[src/rtl/adc_pkg.sv]
// Shared ADC sample definitions for the capture, filter and diagonal-distance lookup stages.
package adc_pkg;

  localparam int unsigned ADC_W = 16;

  typedef logic signed [ADC_W-1:0] adc_sample_t;

  // 20 ms at 100 MHz.
  localparam int unsigned STALE_CYCLES_DEFAULT = 2_000_000;

endpackage

[src/rtl/adc_ring_buf.sv]
// DEPTH x ADC_W sample window storage; the read port returns the slot about to be overwritten.
module adc_ring_buf
  import adc_pkg::*;
#(
  parameter int unsigned LOG2_DEPTH = 3
) (
  input  logic                    clk,
  input  logic                    wr_en,
  input  logic [LOG2_DEPTH-1:0]   wr_ptr,
  input  logic signed [ADC_W-1:0] wr_data,
  output logic signed [ADC_W-1:0] rd_data
);

  localparam int unsigned DEPTH = 1 << LOG2_DEPTH;

  // No reset: slots are only read once the window is completely refilled.
  adc_sample_t mem [DEPTH];

  always_ff @(posedge clk) begin
    if (wr_en) begin
      mem[wr_ptr] <= wr_data;
    end
  end

  assign rd_data = mem[wr_ptr];

endmodule

[src/rtl/adc_sample_filter.sv]
// Moving-average filter over the last 2^LOG2_DEPTH ADC samples with a stale-sensor flag.
module adc_sample_filter
  import adc_pkg::*;
#(
  parameter int unsigned LOG2_DEPTH   = 3,
  parameter int unsigned STALE_CYCLES = STALE_CYCLES_DEFAULT
) (
  input  logic                    clk,
  input  logic                    reset,
  input  logic signed [ADC_W-1:0] sample_in,
  input  logic                    sample_valid,
  input  logic                    clear,
  output logic signed [ADC_W-1:0] adc_data_avg,
  output logic                    avg_valid,
  output logic                    primed,
  output logic                    stale
);

  localparam int unsigned DEPTH = 1 << LOG2_DEPTH;
  localparam int unsigned SUM_W = ADC_W + LOG2_DEPTH;
  localparam int unsigned CNT_W = (STALE_CYCLES > 0) ? $clog2(STALE_CYCLES + 1) : 1;
  localparam logic [LOG2_DEPTH:0] FULL = (LOG2_DEPTH + 1)'(DEPTH);
  localparam logic [CNT_W-1:0] STALE_MAX = CNT_W'(STALE_CYCLES);

  if (LOG2_DEPTH < 1 || LOG2_DEPTH > 6) begin : gen_bad_depth
    $error("adc_sample_filter: LOG2_DEPTH must be in 1..6");
  end

  // Stage 1: window state.
  logic [LOG2_DEPTH-1:0]   wr_ptr_q, wr_ptr_d, wr_addr;
  logic [LOG2_DEPTH:0]     fill_q, fill_d, fill_base;
  logic signed [SUM_W-1:0] sum_q, sum_d, sum_base, in_ext, old_ext;
  adc_sample_t             old_sample, last_q;
  logic                    s1_valid_q;
  logic                    full_before;

  // Stage 2: presented output.
  adc_sample_t             avg_q, avg_d;
  logic                    avg_valid_q;
  logic                    primed_q, primed_d;
  logic                    full_q;

  logic [CNT_W-1:0]        idle_q, idle_d;

  adc_ring_buf #(
    .LOG2_DEPTH(LOG2_DEPTH)
  ) u_ring_buf (
    .clk    (clk),
    .wr_en  (sample_valid),
    .wr_ptr (wr_addr),
    .wr_data(sample_in),
    .rd_data(old_sample)
  );

  // A clear collapses the window first, so a coincident sample lands as sample 1.
  always_comb begin
    wr_addr     = clear ? '0 : wr_ptr_q;
    fill_base   = clear ? '0 : fill_q;
    sum_base    = clear ? '0 : sum_q;
    full_before = (fill_base == FULL);
    in_ext      = {{LOG2_DEPTH{sample_in[ADC_W-1]}}, sample_in};
    old_ext     = {{LOG2_DEPTH{old_sample[ADC_W-1]}}, old_sample};

    sum_d    = sum_base;
    fill_d   = fill_base;
    wr_ptr_d = wr_addr;
    if (sample_valid) begin
      sum_d    = sum_base + in_ext - (full_before ? old_ext : '0);
      fill_d   = full_before ? fill_base : fill_base + 1'b1;
      wr_ptr_d = wr_addr + 1'b1;
    end
  end

  assign full_q = (fill_q == FULL);

  // Uses the pre-edge stage-1 state, so a clear one cycle later cannot cancel this result.
  always_comb begin
    avg_d = avg_q;
    if (s1_valid_q) begin
      avg_d = full_q ? ADC_W'(sum_q >>> LOG2_DEPTH) : last_q;
    end

    primed_d = primed_q;
    if (clear) begin
      primed_d = 1'b0;
    end else if (s1_valid_q && full_q) begin
      primed_d = 1'b1;
    end
  end

  always_comb begin
    idle_d = idle_q;
    if (sample_valid) begin
      idle_d = '0;
    end else if (idle_q != STALE_MAX) begin
      idle_d = idle_q + 1'b1;
    end
  end

  always_ff @(posedge clk) begin
    if (reset) begin
      wr_ptr_q    <= '0;
      fill_q      <= '0;
      sum_q       <= '0;
      last_q      <= '0;
      s1_valid_q  <= 1'b0;
      avg_q       <= '0;
      avg_valid_q <= 1'b0;
      primed_q    <= 1'b0;
      idle_q      <= '0;
    end else begin
      wr_ptr_q    <= wr_ptr_d;
      fill_q      <= fill_d;
      sum_q       <= sum_d;
      s1_valid_q  <= sample_valid;
      avg_q       <= avg_d;
      avg_valid_q <= s1_valid_q;
      primed_q    <= primed_d;
      idle_q      <= idle_d;
      if (sample_valid) begin
        last_q <= sample_in;
      end
    end
  end

  assign adc_data_avg = avg_q;
  assign avg_valid    = avg_valid_q;
  assign primed       = primed_q;
  assign stale        = (idle_q == STALE_MAX);

endmodule

[config.mk]
export PLATFORM = asap7
export DESIGN_NAME = adc_sample_filter
export DESIGN_NICKNAME = d
export VERILOG_FILES = /design/src/rtl/adc_pkg.sv /design/src/rtl/adc_ring_buf.sv /design/src/rtl/adc_sample_filter.sv
export SDC_FILE = /design/constraint.sdc
export NUM_CORES = 1
export LEC_CHECK = 0
export ABC_AREA = 1
export BUFFER_PORTS_ARGS = -buffer_cell BUFx2_ASAP7_75t_R
export CAP_MARGIN = 10
export CORE_MARGIN = 2
export CORE_UTILIZATION = 45
export CORNER = BC
export DETAILED_ROUTE_END_ITERATION = 16
export GPL_ROUTABILITY_DRIVEN = 0
export SYNTH_ARGS = -nofsm -noshare
export SYNTH_HDL_FRONTEND = slang
export SYNTH_SLANG_ARGS = --single-unit
[constraint.sdc]
# times in ps, capacitances in fF
create_clock -name clk -period 1583 [get_ports clk]
set_clock_uncertainty 20 [all_clocks]
set_input_delay 316.6 -clock clk [delete_from_list [all_inputs] [get_ports clk]]
set_output_delay 316.6 -clock clk [all_outputs]
set_load 5 [all_outputs]
After elaboration in Yosys (flattened, before gate mapping)
Memories as Yosys holds them, arrays and structs flattened.
Cells that the tools add are included.
{ "word_totals": {"regBits": 82, "ramBits": 128, "inputBits": 20, "out_inout_bits": 19, "memories": 1} }
{ "mem_list": {"columns": ["name", "words", "width", "read_ports", "rd_clocked_by_memory_dff", "wr", "line", "text"], "rows": [
  ["u_ring_buf.mem", 8, 16, 1, 0, 1, "adc_ring_buf.sv:17", "adc_sample_t mem [DEPTH];"]
]} }
{ "op_classes": {"add_sub_neg": 5, "eq_ne": 4, "mux": 11, "reduce_logical": 3} }
{ "ops": {"columns": ["operator", "n"], "rows": [
  ["2-to-1 mux 19 bit", 3],
  ["adder 21 x 1 -> 21 bit, second input constant", 1],
  ["== test 21 bit, second input constant", 1],
  ["inequality test 21 bit, second input constant", 1],
  ["adder 19 bit", 1],
  ["subtractor 19 bit", 1],
  ["2-to-1 mux 16 bit", 1],
  ["2-to-1 mux 4 bit", 3],
  ["== test 4 bit, second input constant", 2],
  ["2-to-1 mux 3 bit", 2],
  ["adder 4 x 1 -> 4 bit, second input constant", 1],
  ["OR reduction 2 bit", 2],
  ["adder 3 x 1 -> 3 bit, second input constant", 1],
  ["2-to-1 mux 1 bit", 2],
  ["logical AND 1 bit", 1]
]} }

Longest topological paths before layout
Gate-level depths: netlist of the first run.
{ "depth": {"depth_word": 5, "mapped_depth": 21} }

By module
From an unflattened synthesis of the first run, not the netlist that was laid out.
{ "hier_totals": {"cells_unflattened": 1371, "area_unflattened_um2": 171.184} }
{ "by_module_without_submodules": {"columns": ["mod", "instances", "cells_per_inst", "area_per_inst_um2", "seq_area_each_um2"], "rows": [
  ["adc_ring_buf", 1, 772, 97.817, 37.325],
  ["adc_sample_filter", 1, 599, 73.367, 23.911]
]} }

Worst setup path before layout of the first run
OpenSTA, ideal clock, no wires.
{ "synth_timing": {"kind": "input-to-reg", "from": "in clear", "to": "reg sum_q[14]", "setup_ps": 15.2, "arrival_ps": 714.8, "required_time_ps": 1547.8, "setup_slack_ps": 833.0, "path_stages": 21, "path_cell_list": "BUFx6f -> NOR2x2 -> BUFx6f -> INVx1 -> BUFx2 -> BUFx2 -> OA21x2 -> AO21x1 -> AO221x1 -> FAx1 -> INVx2 -> FAx1 -> NOR2x1 -> OA21x2 -> NAND2x1 -> AOI22x1 -> AO21x1 -> AO21x1 -> AO21x1 -> XOR2x2 -> AO21x1"} }
{ "synth_between": {"elab_chain_cells": 5, "elab_cells_between_ends": 9, "classes_between": "add/sub: 2; eq/ne: 1; mux: 5; memory: 1"} }
{ "synth_lines": {"columns": ["element", "line", "text"], "rows": [
  ["start: declaration", "adc_sample_filter.sv:12", "input logic clear,"],
  ["branches (longest 4 deep; another with adder 19 bit)", null, null],
  ["2-to-1 mux 19 bit (*)", "adc_sample_filter.sv:67", "if (sample_valid) begin"],
  ["end signal: assignment", "adc_sample_filter.sv:114", "sum_q <= sum_d;"],
  ["end: declaration", "adc_sample_filter.sv:32", "logic signed [SUM_W-1:0] sum_q, sum_d, sum_base, in_ext, old_ext;"]
]} }
Mark *: on every way between the ends.
A chain may end at the register's enable or synchronous reset.

Worst setup path in the final report of the first run
Same ends and word-level chain as after synthesis.

==> reports/results.txt, run 1 <==
The logs give 938 ps for the critical path data arrival time and 1.10% for the M4 usage in global routing. The design draws 0.515 mW. For the TritonCTS buffer count, the log shows 27. The tools report the number of H-tree branching levels as 1. Across all layers, the routed design uses 10,500 vias.

At the end of the flow, the number of nets in the layout was 1,256. The area growth from synthesis to layout came out at 4.46%. Hold timing on the final database bottoms out at a slack of 17.0 ps. The area inside the core boundary is 343 µm².

At the pin with the least slew margin, the transition time is 246 ps. After synthesis the netlist holds a flip-flop and latch count of 210. For the count of clock tree sinks, the log shows 210.

The clock period minus worst slack works out to 896 ps. The run finished with clean final reports. The run gives 1,782 as the filler cell count in the final layout. The tightest min-delay check is of the reg2reg type.

TritonCTS built the clock tree. The clock passes through at most 3 buffers. The critical path is of the in2reg type. The mean instance size in the synthesized netlist came out at 0.128 µm². After synthesis, the most frequently instantiated cells are DFFHQNx1, OA21x2, NAND2x1, AO21x1, INVx1. The cell count after synthesis came out at 1,234. The startpoint kind of the worst setup timing path is an input port. For this block, the initial DRC count from the detailed router was 181.

By area the synthesized netlist is led by DFFHQNx1, OA21x2, NAND2x1. Adding up every negative setup slack in the final design gives 0 ps. For this configuration, the core starts out at a cell density of 46.1%. Predominant post-synthesis flop cell: DFFHQNx1. In this run, post-CTS repair resized a total of 0 instances.

The detail route stage leaves a number of antenna-violating nets equal to 0. The library cell with the largest summed area after synthesis was DFFHQNx1. STA puts the critical path data required time at 1625 ps. Summed over all layers, the global routing overflow is 0.

The run gives 0 as the count of pins over their slew limit. In the global route stage, M3 resource usage came out at 15.5%. The number of input and output port buffers inserted is 38, and the global-route wire length before repair is 5050 µm. The cell area that synthesis handed to floorplanning was 158 µm².

Counting tap cells, the placed design contains a total of 1,325 instances. Synthesis produced a netlist with a net count of 1,272. The leakage dissipation was 106 nW; the ratio of final minimum period to clock period was 56.6%.

Highest net fanout along the worst path: 56. The dominant cell by count in the synthesized netlist is DFFHQNx1. The tool flagged a number of max-cap violations equal to 0. The run gives 37 as the number of different library cells in the post-synthesis netlist.

The busiest layer in global routing was M2. In the routed layout, each cell is associated on average with a via count of 7.63. In the global route stage, M2 resource usage came out at 18.6%. Setup violations remaining at the end of the flow were counted as 0. The clock-pin slew of the registers on the worst-case setup and hold paths works out to 12 ps. Via count of the first global-routing pass: 9,398. Summing all placed instances gives a cell area of 158 µm².

Number of setup buffers added after CTS: 0. The number of warnings issued by yosys is 1. The tools report the first-pass iteration count of the detailed router as 4. The tools report the hold buffer count at CTS as 0. The remaining design rule violation count is 0, and the power density over the cells is 3120 mW/mm².

The die outline area is 517 µm². The die is 22.7 µm wide. The share of Yosys cell area claimed by the top area cell type was 38.7%. The sum of routed wire length over all layers was 3300 µm. Setup repair after global routing left no endpoint under its margin.

After the flow finishes, the layout carries non-filler instances totaling 1,372. For the worst-skew pair, the clock arrives at the later sink with an insertion delay of 74 ps. STA classifies the critical path endpoint as a flop.

39 I/O pins were placed. Across the VDD grid, the largest voltage drop is 920 µV. Entering global routing, the biggest net connects 57 pins. After synthesis, the share of flip-flops with an asynchronous set or reset is 0%.

Global routing consumed, over all layers together, 7.59% of the routing resources. The count of endpoints failing hold in the final timing report came out at 0. The relative max-transition margin was 23.0%; the count of standard-cell rows was 68. Average wire length per cell after detail routing: 2.41 µm. Summing all non-filler instances in the final layout gives an area of 165 µm². For the sequential share of the synthesized area, the log shows 38.7%. The root buffer cell chosen for the clock tree is BUFx4. The antenna diode count was 0; the post-detailed-placement half-perimeter wirelength was 2130 µm.

The fraction of final layout cells sized beyond drive strength 1 is 29.2%, and the maximum clock frequency is 1120 MHz. The y dimension of the die is 22.7 µm.
[logic make-up (layout without fill, tap and decap cells)]
group | after synthesis | after routing | share of synthesized area, %
buf+inv | 198 | 200 | 7.36
simple gates | 346 | 346 | 19.7
flops | 210 | 210 | 38.7
xor+xnor | 28 | 28 | 2.85
compound gates | 433 | 433 | 28.9
fa+ha+maj | 19 | 19 | 2.41
[state kept, by name, indices dropped and copies added (netlist names)]
register        cells
primed              1
u_ring_buf.mem    128
wr_ptr_q            3
sum_q              19
s1_valid_q          1
adc_data_avg       16
last_q             16
avg_valid           1
fill_q              4
idle_q             21
[worst paths after layout]
check	to	cells after the start	start	slack, ps
setup reg to reg	sum_q[14]$_SDFF_PP0_	17	wr_ptr_q[0]$_SDFF_PP0_	979
setup / recovery	sum_q[14]$_SDFF_PP0_	19	clear	687
hold / removal	idle_q[19]$_SDFFE_PP0P_	1	idle_q[19]$_SDFFE_PP0P_	17
hold reg to reg	idle_q[19]$_SDFFE_PP0P_	1	idle_q[19]$_SDFFE_PP0P_	17
[placed cells by master (no fill, tap or decap), drive strengths merged]
master / n
OA21: 184
XOR2: 22
OR4: 5
AND5: 2
NAND2: 173
DFFHQN: 210
OAI22: 1
OA211: 3
AOI22: 1
FA: 18
AOI21: 27
AND3: 43
MAJ: 1
AND2: 38
AO221: 17
XNOR2: 6
OAI21: 30
OR2: 7
AO21: 114
OR3: 2
AND4: 3
AOI221: 1
BUF: 89
INV: 111
AO32: 19
AO22: 36
NOR2: 68
NOR3: 5
[critical path, stage by stage]
cell and delay (ps):
BUFx2 10, BUFx3 44, NOR2x2 85, INVx1 117
OA21x2 36, AO21x1 14, AO221x1 27, FAx1 46
INVx2 17, FAx1 28, NOR2x1 19, OA21x2 22
NAND2x1 11, AOI22x1 10, AO21x1 27, AO21x1 26
AO21x1 20, XOR2x2 23, AO21x1 12
[where the power goes]
part           total, mW  internal (mW)  switching [mW]
logic              0.106         0.0549          0.0507
clock network      0.175          0.101          0.0741
registers          0.234          0.224          0.0104
total              0.515          0.380           0.135
[layer usage]
layer | up-vias | wire length, µm
M1 | 4072 | -
M2 | 5899 | 1410
M3 | 428 | 1600
M4 | 73 | 202
M5 | 0 | 97
M6 | 0 | 0
M7 | - | 0
[cell type report]
class | count | area, µm² | area share (%)
inverters | 110 | 4.87 | 2.95
flip-flops and latches | 210 | 61.2 | 37.1
well taps | 136 | 3.97 | 2.40
clock inverters | 1 | 0.0729 | 0.0442
clock buffers | 46 | 6.56 | 3.97
repair buffers | 43 | 3.21 | 1.94
multi-input cells | 826 | 85.2 | 51.6
[through the flow]
stage / setup slack [ps] / util (%)
after floorplan: 833 / -
after global placement: 624 / 46.2
after detailed placement: 614 / 46.2
after CTS: 693 / 48.1
after global routing: 663 / 48.1
final: 687 / 48.1
Power figures use the tool's default switching activity.
==> inputs of run 2 (changes only) <==
--- a/config.mk
+++ b/config.mk
@@ -5,7 +5,7 @@
 export SDC_FILE = /design/constraint.sdc
 export NUM_CORES = 1
 export LEC_CHECK = 0
-export ABC_AREA = 1
+export ABC_AREA = 0
 export BUFFER_PORTS_ARGS = -buffer_cell BUFx2_ASAP7_75t_R
 export CAP_MARGIN = 10
 export CORE_MARGIN = 2
@@ -13,6 +13,7 @@
 export CORNER = BC
 export DETAILED_ROUTE_END_ITERATION = 16
 export GPL_ROUTABILITY_DRIVEN = 0
+export PLACE_DENSITY = 0.65
 export SYNTH_ARGS = -nofsm -noshare
 export SYNTH_HDL_FRONTEND = slang
 export SYNTH_SLANG_ARGS = --single-unit
==> constraint.sdc (replaced) <==
# times in ps, capacitances in fF
create_clock -name clk -period 781 [get_ports clk]
set_clock_uncertainty 20 [all_clocks]
set_input_delay 156.2 -clock clk [delete_from_list [all_inputs] [get_ports clk]]
set_output_delay 156.2 -clock clk [all_outputs]
set_load 5 [all_outputs]
==> run 2 against run 1 <==
  * Largest cell class unchanged
  * Utilization shrank 0.17 points
  * Synthesized area shrank 0.34%
  * Synthesized cell count decreased by 3.5%
  * Non-clock buffer count is 5 higher
==> reports/results.txt, run 2 <==
The first-pass iteration count of the detailed router was 4 (unchanged); the final non-filler cell area was 164 µm² (-0.65%). The predominant post-synthesis flop cell is DFFHQNx1. The clock root buffer is BUFx4.

The number of flip-flops in the largest register is 128 (unchanged). The clock period minus worst slack is 611 ps. The run gives 68 (unchanged) as the count of standard-cell rows.

The run finished with clean final reports. The TritonCTS buffer count was 25 (-7.4%). The worst setup slack after placement was 108 ps (-505 ps); the number of H-tree branching levels was 1 (unchanged). Post-detailed-placement half-perimeter wirelength: 2030 µm (-4.7%). The global route total overflow was 0 (unchanged). The sequential share of the synthesized area is 38.9% (+0.13 points).

After layout, the worst path uses 78.2% of the clock period. The switching share of power was 26.6% (+0.30 points). The aggregate global-route resource usage is 6.98% (-0.60 points), and the slew at the pin with the worst max-slew slack is 246 ps (-0.875 ps).

The tools report the final total negative setup slack as 0 ps (unchanged). The logs give 23.3% (+0.27 points) for the relative max-transition margin and 0 (unchanged) for the post-cts sizing count. Count of pins over their slew limit: 0 (unchanged).

For the count of antenna-violating nets left after detailed routing, the log shows 0 (unchanged). The startpoint kind of the worst setup timing path is an input port. The filler cell count in the final layout was 1,694 (-4.9%); the highest net fanout along the worst path was 36 (-36%). The switching power summed over all nets is 0.268 mW (+98%). The number of buffer and inverter instances along the worst setup path is 3 (-1). The path type of the worst min-delay path is reg2reg.

The logs give 10,200 (-2.8%) for the overall via count from detail_route and 0 (unchanged) for the count of endpoints failing hold in the final timing report. The commonest cells after synthesis are DFFHQNx1, NAND2x1, OA21x2, AND2x2, BUFx2. The library cell used most frequently in the layout, excluding fill and tap cells, is DFFHQNx1. Average wire length per cell after detail routing: 2.30 µm (-4.5%). The via count of the first global-routing pass came out at 9,177 (-2.4%). Relative to the synthesized area, the layout overhead comes to 4.14%. The tools report the source-to-sink clock delay at the later pin of the worst-skew pair as 73 ps (about the same). The share of total power in the clock network came out at 30.9% (-3.1 points). The cell family contributing the most delay on the critical path is adder cells.

Power density over the cells: 6150 mW/mm² (+97%). The run gives 47.5% (+2.1 points) as the sequential share of power. The sum of routed wire length over all layers was 3050 µm (-7.8%); the flop and latch count out of synthesis was 210 (unchanged). In the final layout, the registers with the most flip-flops are u_ring_buf.mem x128, idle_q x21, sum_q x19. The tools report the number of nets in the final layout as 1,214 (-3.3%). The type of the worst setup path is in2reg.

The register with the most flip-flops in the final layout is u_ring_buf.mem. Among the stages of the critical path, the cell type that occurs most often is MAJx2. The count of clock tree sinks was 210 (unchanged); the remaining design rule violation count was 0 (unchanged).

The maximum buffer depth of the clock tree is 3 (unchanged). Internal power consumption: 0.741 mW (+95%). The largest voltage drop on the vdd net is 1340 µV (+46%), and the number of input and output port buffers inserted is 38 (unchanged). The initial standard-cell utilization of the core was 46.0% (about the same). The antenna diode count is 0 (unchanged). For the area of the multi-input gates, the log shows 87.6 µm² (+2.9%). The number of max-cap violations was 0 (unchanged). The number of setup buffers added after CTS was 0 (unchanged). The logs give 37 (-35%) for the maximum number of pins on one net before global-route repair and 159 µm² (about the same) for the placement-stage cell area.

The clock-pin slew of the registers on the worst-case setup and hold paths works out to 12 ps (about the same). The tools report the critical path data arrival time as 648 ps (-290 ps). The logs give 0 (unchanged) for the number of failing setup endpoints in the final timing report and 4780 µm (-5.5%) for the global-route wire length before repair.

Number of warnings issued by yosys: 1 (unchanged). The area inside the core boundary was 342 µm² (-0.29%). The area occupied by registers was 61.2 µm² (unchanged). Derived from the worst setup path, the maximum achievable clock frequency is 1640 MHz. The tools report the type of element capturing the critical path as a flop.

For the setup slack of the critical path after layout, the log shows 170 ps (-517 ps). The tools report the hold buffer count at CTS as 0 (unchanged). TritonCTS built the clock tree.

The library cell with the largest summed area after synthesis was DFFHQNx1. The leakage dissipation was 109 nW (+3.2%); the post-synthesis instance area was 157 µm² (-0.34%). Setup repair after global routing left no endpoint under its margin. Share of Yosys cell area claimed by the top area cell type: 38.9% (+0.13 points). The fraction of final layout cells sized beyond drive strength 1 is 41.4% (+12 points). The cell count after synthesis is 1,191 (-3.5%). The y dimension of the die is 22.7 µm (-0.14%), and the required time at the worst-slack endpoint is 818 ps (-807 ps).

In the layout the commonest cells are DFFHQNx1, NAND2x1, OA21x2. The post-detailed-route via-to-cell ratio works out to 7.68 (+0.64%). For this design, the slowest cell found on the critical path is FAx1. The die outline area is 516 µm² (-0.28%), and the mean instance size in the synthesized netlist is 0.132 µm² (+3.3%). The number of placed I/O pins came out at 39 (unchanged). Proportion of power drawn by combinational gates: 21.7% (+1.2 points). The width of the die was 22.7 µm (-0.14%); the first-iteration detailed-routing DRC count was 192 (+6.1%).

The critical path goes through BUFx2 -> BUFx3 -> NOR2x1 -> BUFx3 -> AO222x2 -> AND2x2 -> OR3x1 -> FAx1 -> MAJx2 -> AO21x1 -> AO221x1 -> OA31x2 -> OA211x2 -> MAJx2 -> MAJx2 -> XNOR2x2 -> OAI22x1. By area the synthesized netlist is led by DFFHQNx1, NAND2x1, OA21x2. The run gives 35 (-5.4%) as the number of different library cells in the post-synthesis netlist.

The delay of the slowest cell on the worst path was 74 ps (-43 ps). The number of nets produced by synthesis was 1,229 (-3.4%). Among all cell types in the netlist, the one instantiated most often is DFFHQNx1.

The async set-or-reset flop fraction in the synthesized netlist works out to 0% (unchanged).
-- run 2: logic make-up after synthesis --
logic type | synth area share (%)
AOI/OAI and AO/OA | 21.5
xor gates and xnor gates | 3.97
adders and majority gates | 3.83
buffers and inverters | 5.50
DFF | 38.9
and+or+nand+nor | 26.4
-- run 2: power by group through the flow --
stage                     clock [mW]  sequential, mW  combinational [mW]
final                          0.311           0.479               0.218
after global placement             0           0.491               0.217
after global routing           0.327           0.481               0.227
after floorplan                    0           0.487               0.202
after CTS                      0.315           0.479               0.219
after detailed placement           0           0.491               0.218
-- run 2: through the flow --
step,hold WS [ps],utilization (%),total power [mW],instances
after floorplan,17.8,-,0.689,1191
after global placement,19.4,46.4,0.709,1285
after detailed placement,20.0,46.4,0.710,1285
after CTS,20.3,47.9,1.01,1325
after global routing,22.4,47.9,1.04,1325
final,20.4,47.9,1.01,1325
-- run 2: worst paths after layout --
check | slack, ps | to | startpoint | depth (start not counted)
worst max register to register | 216 | sum_q[18]$_SDFF_PP0_ | wr_ptr_q[1]$_SDFF_PP0_ | 15
worst min register to register | 20 | sum_q[16]$_SDFF_PP0_ | sum_q[16]$_SDFF_PP0_ | 1
worst min-delay path | 20 | sum_q[16]$_SDFF_PP0_ | sum_q[16]$_SDFF_PP0_ | 1
worst max-delay path | 170 | sum_q[18]$_SDFF_PP0_ | clear | 17
-- run 2: metal layers --
metal	GRT usage [%]	wire length (µm)
M7	0	0
M6	0	0
M5	1.16	66
M4	1.15	187
M3	14.6	1490
M2	16.8	1300
-- run 2: layout make-up --
class                   count  share of cell area, %
repair buffers             48                   2.22
inverters                  48                   1.28
clock inverters             2                 0.0889
well taps                 136                   2.42
multi-input cells         843                   53.4
flip-flops and latches    210                   37.3
clock buffers              38                   3.24
-- run 2: worst reg2reg max path, stage by stage, from the launching register on --
cell,delay (ps)
DFFHQNx1,88
INVx1,79
AND2x2,37
OR3x1,25
FAx1,66
INVx1,19
FAx1,24
MAJx2,28
AO21x1,18
AO221x1,28
OA31x2,23
OA211x2,25
MAJx2,21
MAJx2,20
XNOR2x2,20
OAI22x1,10
==> inputs of run 3 (changes only) <==
--- a/config.mk
+++ b/config.mk
@@ -13,7 +13,6 @@
 export CORNER = BC
 export DETAILED_ROUTE_END_ITERATION = 16
 export GPL_ROUTABILITY_DRIVEN = 0
-export PLACE_DENSITY = 0.65
 export SYNTH_ARGS = -nofsm -noshare
 export SYNTH_HDL_FRONTEND = slang
 export SYNTH_SLANG_ARGS = --single-unit
==> constraint.sdc (replaced) <==
# times in ps, capacitances in fF
create_clock -name clk -period 600 [get_ports clk]
set_clock_uncertainty 20 [all_clocks]
set_input_delay 120 -clock clk [delete_from_list [all_inputs] [get_ports clk]]
set_output_delay 120 -clock clk [all_outputs]
set_load 5 [all_outputs]
==> run 3 against run 2 <==
  * Global-route usage grew 0.13 points
  * Critical path depth shrank 1
  * Sequential power grew 30%
  * First-iteration DRC count grew 40%
  * Clock-buffer cell count grew 4
  * Combinational power grew 31%
  * Register-to-register slack lost 150 ps
  * Flip-flop and latch count is the same
  * Wire length grew 2.5%
  * Largest cell class unchanged
  * Via count shrank 0.32%
==> reports/results.txt, run 3 (synthesis results as in run 2) <==
For the routed length on M3, the log shows 1430 µm (-3.8%). The number of failing setup endpoints in the final timing report was 0 (unchanged). The logs give 1880 MHz for the maximum clock frequency and 1.39 mW (+38%) for the total design power.

The area inside the core boundary came out at 342 µm² (unchanged). The y dimension of the die was 22.7 µm (unchanged). The post-detailed-route via-to-cell ratio works out to 7.57 (-1.5%).

The tools report the filler cell count in the final layout as 1,724 (+1.8%). The overall via count from detail_route is 10,100 (-0.32%). Area of the multi-input gates: 87.6 µm² (unchanged). Number of flip-flops in the largest register: 128 (unchanged). The highest net fanout along the worst path was 21 (-42%). The remaining design rule violation count came out at 0 (unchanged).

The sum of routed wire length over all layers is 3120 µm (+2.5%), and the aggregate global-route resource usage is 7.11% (+0.13 points). The logs give 27.1% (+3.8 points) for the relative max-transition margin and 46.0% (unchanged) for the initial standard-cell utilization of the core. The logs give 1420 µm (+8.8%) for the post-route M2 wirelength and 2110 µm (+4.0%) for the post-detailed-placement half-perimeter wirelength.

The required time at the worst-slack endpoint was 640 ps (-178 ps); the fraction of final layout cells sized beyond drive strength 1 was 42.2% (+0.78 points). STA classifies the critical path endpoint as a flop. In the layout the commonest cells are DFFHQNx1, NAND2x1, OA21x2. The number of placed I/O pins was 39 (unchanged).

The flow ran to the end, and the final reports show no timing, DRC or antenna violations. The leakage dissipation was 112 nW (+2.7%). The run gives 0 (unchanged) as the post-cts sizing count. TritonCTS built the clock tree.

Width of the die: 22.7 µm (unchanged). The count of clock tree sinks is 210 (unchanged), and the power density over the cells is 8330 mW/mm² (+36%). Largest voltage drop on the vdd net: 2240 µV (+67%). Count of antenna-violating nets left after detailed routing: 0 (unchanged). The startpoint kind of the worst setup timing path is a flop. For the global-route wire length before repair, the log shows 4780 µm (+0.15%). The clock-pin slew of the registers on the worst-case setup and hold paths came out at 12 ps (about the same). The amount of wire on M4 after detailed routing came out at 179 µm (-4.3%). For the count of pins over their slew limit, the log shows 0 (unchanged). The logs give 269 (+40%) for the first-iteration detailed-routing DRC count and 1 (unchanged) for the number of H-tree branching levels. The average wire length per cell after detail routing works out to 2.33 µm (+1.3%). The path class of the tightest hold or removal check is reg2reg. The via count of the first global-routing pass is 8,871 (-3.3%).

Count of standard-cell rows: 68 (unchanged). For the count of endpoints failing hold in the final timing report, the log shows 0 (unchanged). The logs give 76 ps (+4 ps) for the source-to-sink clock delay at the later pin of the worst-skew pair and 0 (unchanged) for the antenna diode count.

The hold buffer count at CTS is 0 (unchanged), and the ratio of final minimum period to clock period is 88.6%. The number of input and output port buffers inserted was 38 (unchanged). The slew at the pin with the worst max-slew slack came out at 233 ps (-12.1 ps).

For the core occupancy in the finished layout, the log shows 48.7% (+0.74 points). The number of nets in the final layout was 1,228 (+1.2%). The first-pass iteration count of the detailed router was 4 (unchanged); the area growth from synthesis to layout was 5.75%. The clock period minus worst slack is 532 ps.

The tools report the area occupied by registers as 61.2 µm² (unchanged). In this run the clock root is driven by a BUFx4. The number of max-cap violations was 0 (unchanged). The leading cell type in the layout, fill and taps excluded is DFFHQNx1. The number of cells in the design after placement is 1,298 (+1.0%), and the critical path data arrival time is 572 ps (-76 ps).

The maximum number of pins on one net before global-route repair came out at 37 (unchanged). The logs give 26 (+4.0%) for the TritonCTS buffer count and 0 (unchanged) for the number of setup buffers added after CTS. The logs give 0 ps (unchanged) for the final total negative setup slack and 516 µm² (unchanged) for the die outline area.

u_ring_buf.mem holds more flip-flops than any other register. Setup repair after global routing left no endpoint under its margin. Type of the worst setup path: reg2reg. The maximum buffer depth of the clock tree is 3 (unchanged), and the filler-free cell count of the finished design is 1,341 (+1.2%).

The global route total overflow came out at 0 (unchanged). The largest registers in the layout are u_ring_buf.mem x128, idle_q x21, sum_q x19.
run 3: cell count changes in the layout (fill, tap and decap cells not counted):
cell	before	now
BUFx2	46	47
BUFx6f	0	2
INVx3	2	1
BUFx8	22	23
BUFx3	10	21
BUFx24	0	2
BUFx4f	5	3
BUFx12	0	2
run 3: cell type report:
| cell class | count | share of cell area [%] |
|---|---|---|
| clock inverter | 1 | 0.0438 |
| tap | 136 | 2.38 |
| inverter | 48 | 1.26 |
| clock buffer | 42 | 4.01 |
| timing repair buffer | 61 | 2.94 |
| sequential | 210 | 36.8 |
| multi-input combinational | 843 | 52.6 |
run 3: worst paths after layout:
path | end | depth (start not counted) | slack (ps) | from
min reg2reg | sum_q[16]$_SDFF_PP0_ | 1 | 21 | sum_q[16]$_SDFF_PP0_
min | sum_q[16]$_SDFF_PP0_ | 1 | 21 | sum_q[16]$_SDFF_PP0_
max | sum_q[18]$_SDFF_PP0_ | 16 | 68 | wr_ptr_q[0]$_SDFF_PP0_
max reg2reg | sum_q[18]$_SDFF_PP0_ | 16 | 68 | wr_ptr_q[0]$_SDFF_PP0_
run 3: power breakdown:
| group | internal, mW | total, mW | switching, mW |
|---|---|---|---|
| sequential | 0.590 | 0.624 | 0.0343 |
| combinational | 0.160 | 0.286 | 0.126 |
| clock | 0.284 | 0.478 | 0.194 |
run 3: per-stage QoR:
stage / worst slack (ps) / cell area, µm² / hold slack (ps)
detailed placement: 25.6 / 160 / 20.2
global placement: 29.0 / 160 / 19.1
floorplan: 9.11 / 157 / 17.8
CTS: 67.0 / 167 / 20.9
finish: 68.4 / 167 / 21.1
global route: 51.2 / 167 / 22.1
run 3: metal layers:
layer | share of wire [%] | GRT usage, %
M3 | 46 | 13.7
M7 | 0 | 0
M6 | 0 | 0
M4 | 5.7 | 1.16
M2 | 45 | 18.3
M5 | 2.9 | 1.40
run 3: critical path, stage by stage (launching register included):
cell and delay [ps]:
DFFHQNx1 73, NOR2x1 33, BUFx3 30, AND2x2 22, OR3x1 19, OA211x2 25
OR3x1 27, FAx1 61, OR2x2 27, OA211x2 27, AO221x1 27, OA31x2 22
OA211x2 26, MAJx2 21, MAJx2 20, XNOR2x2 20, OAI22x1 10
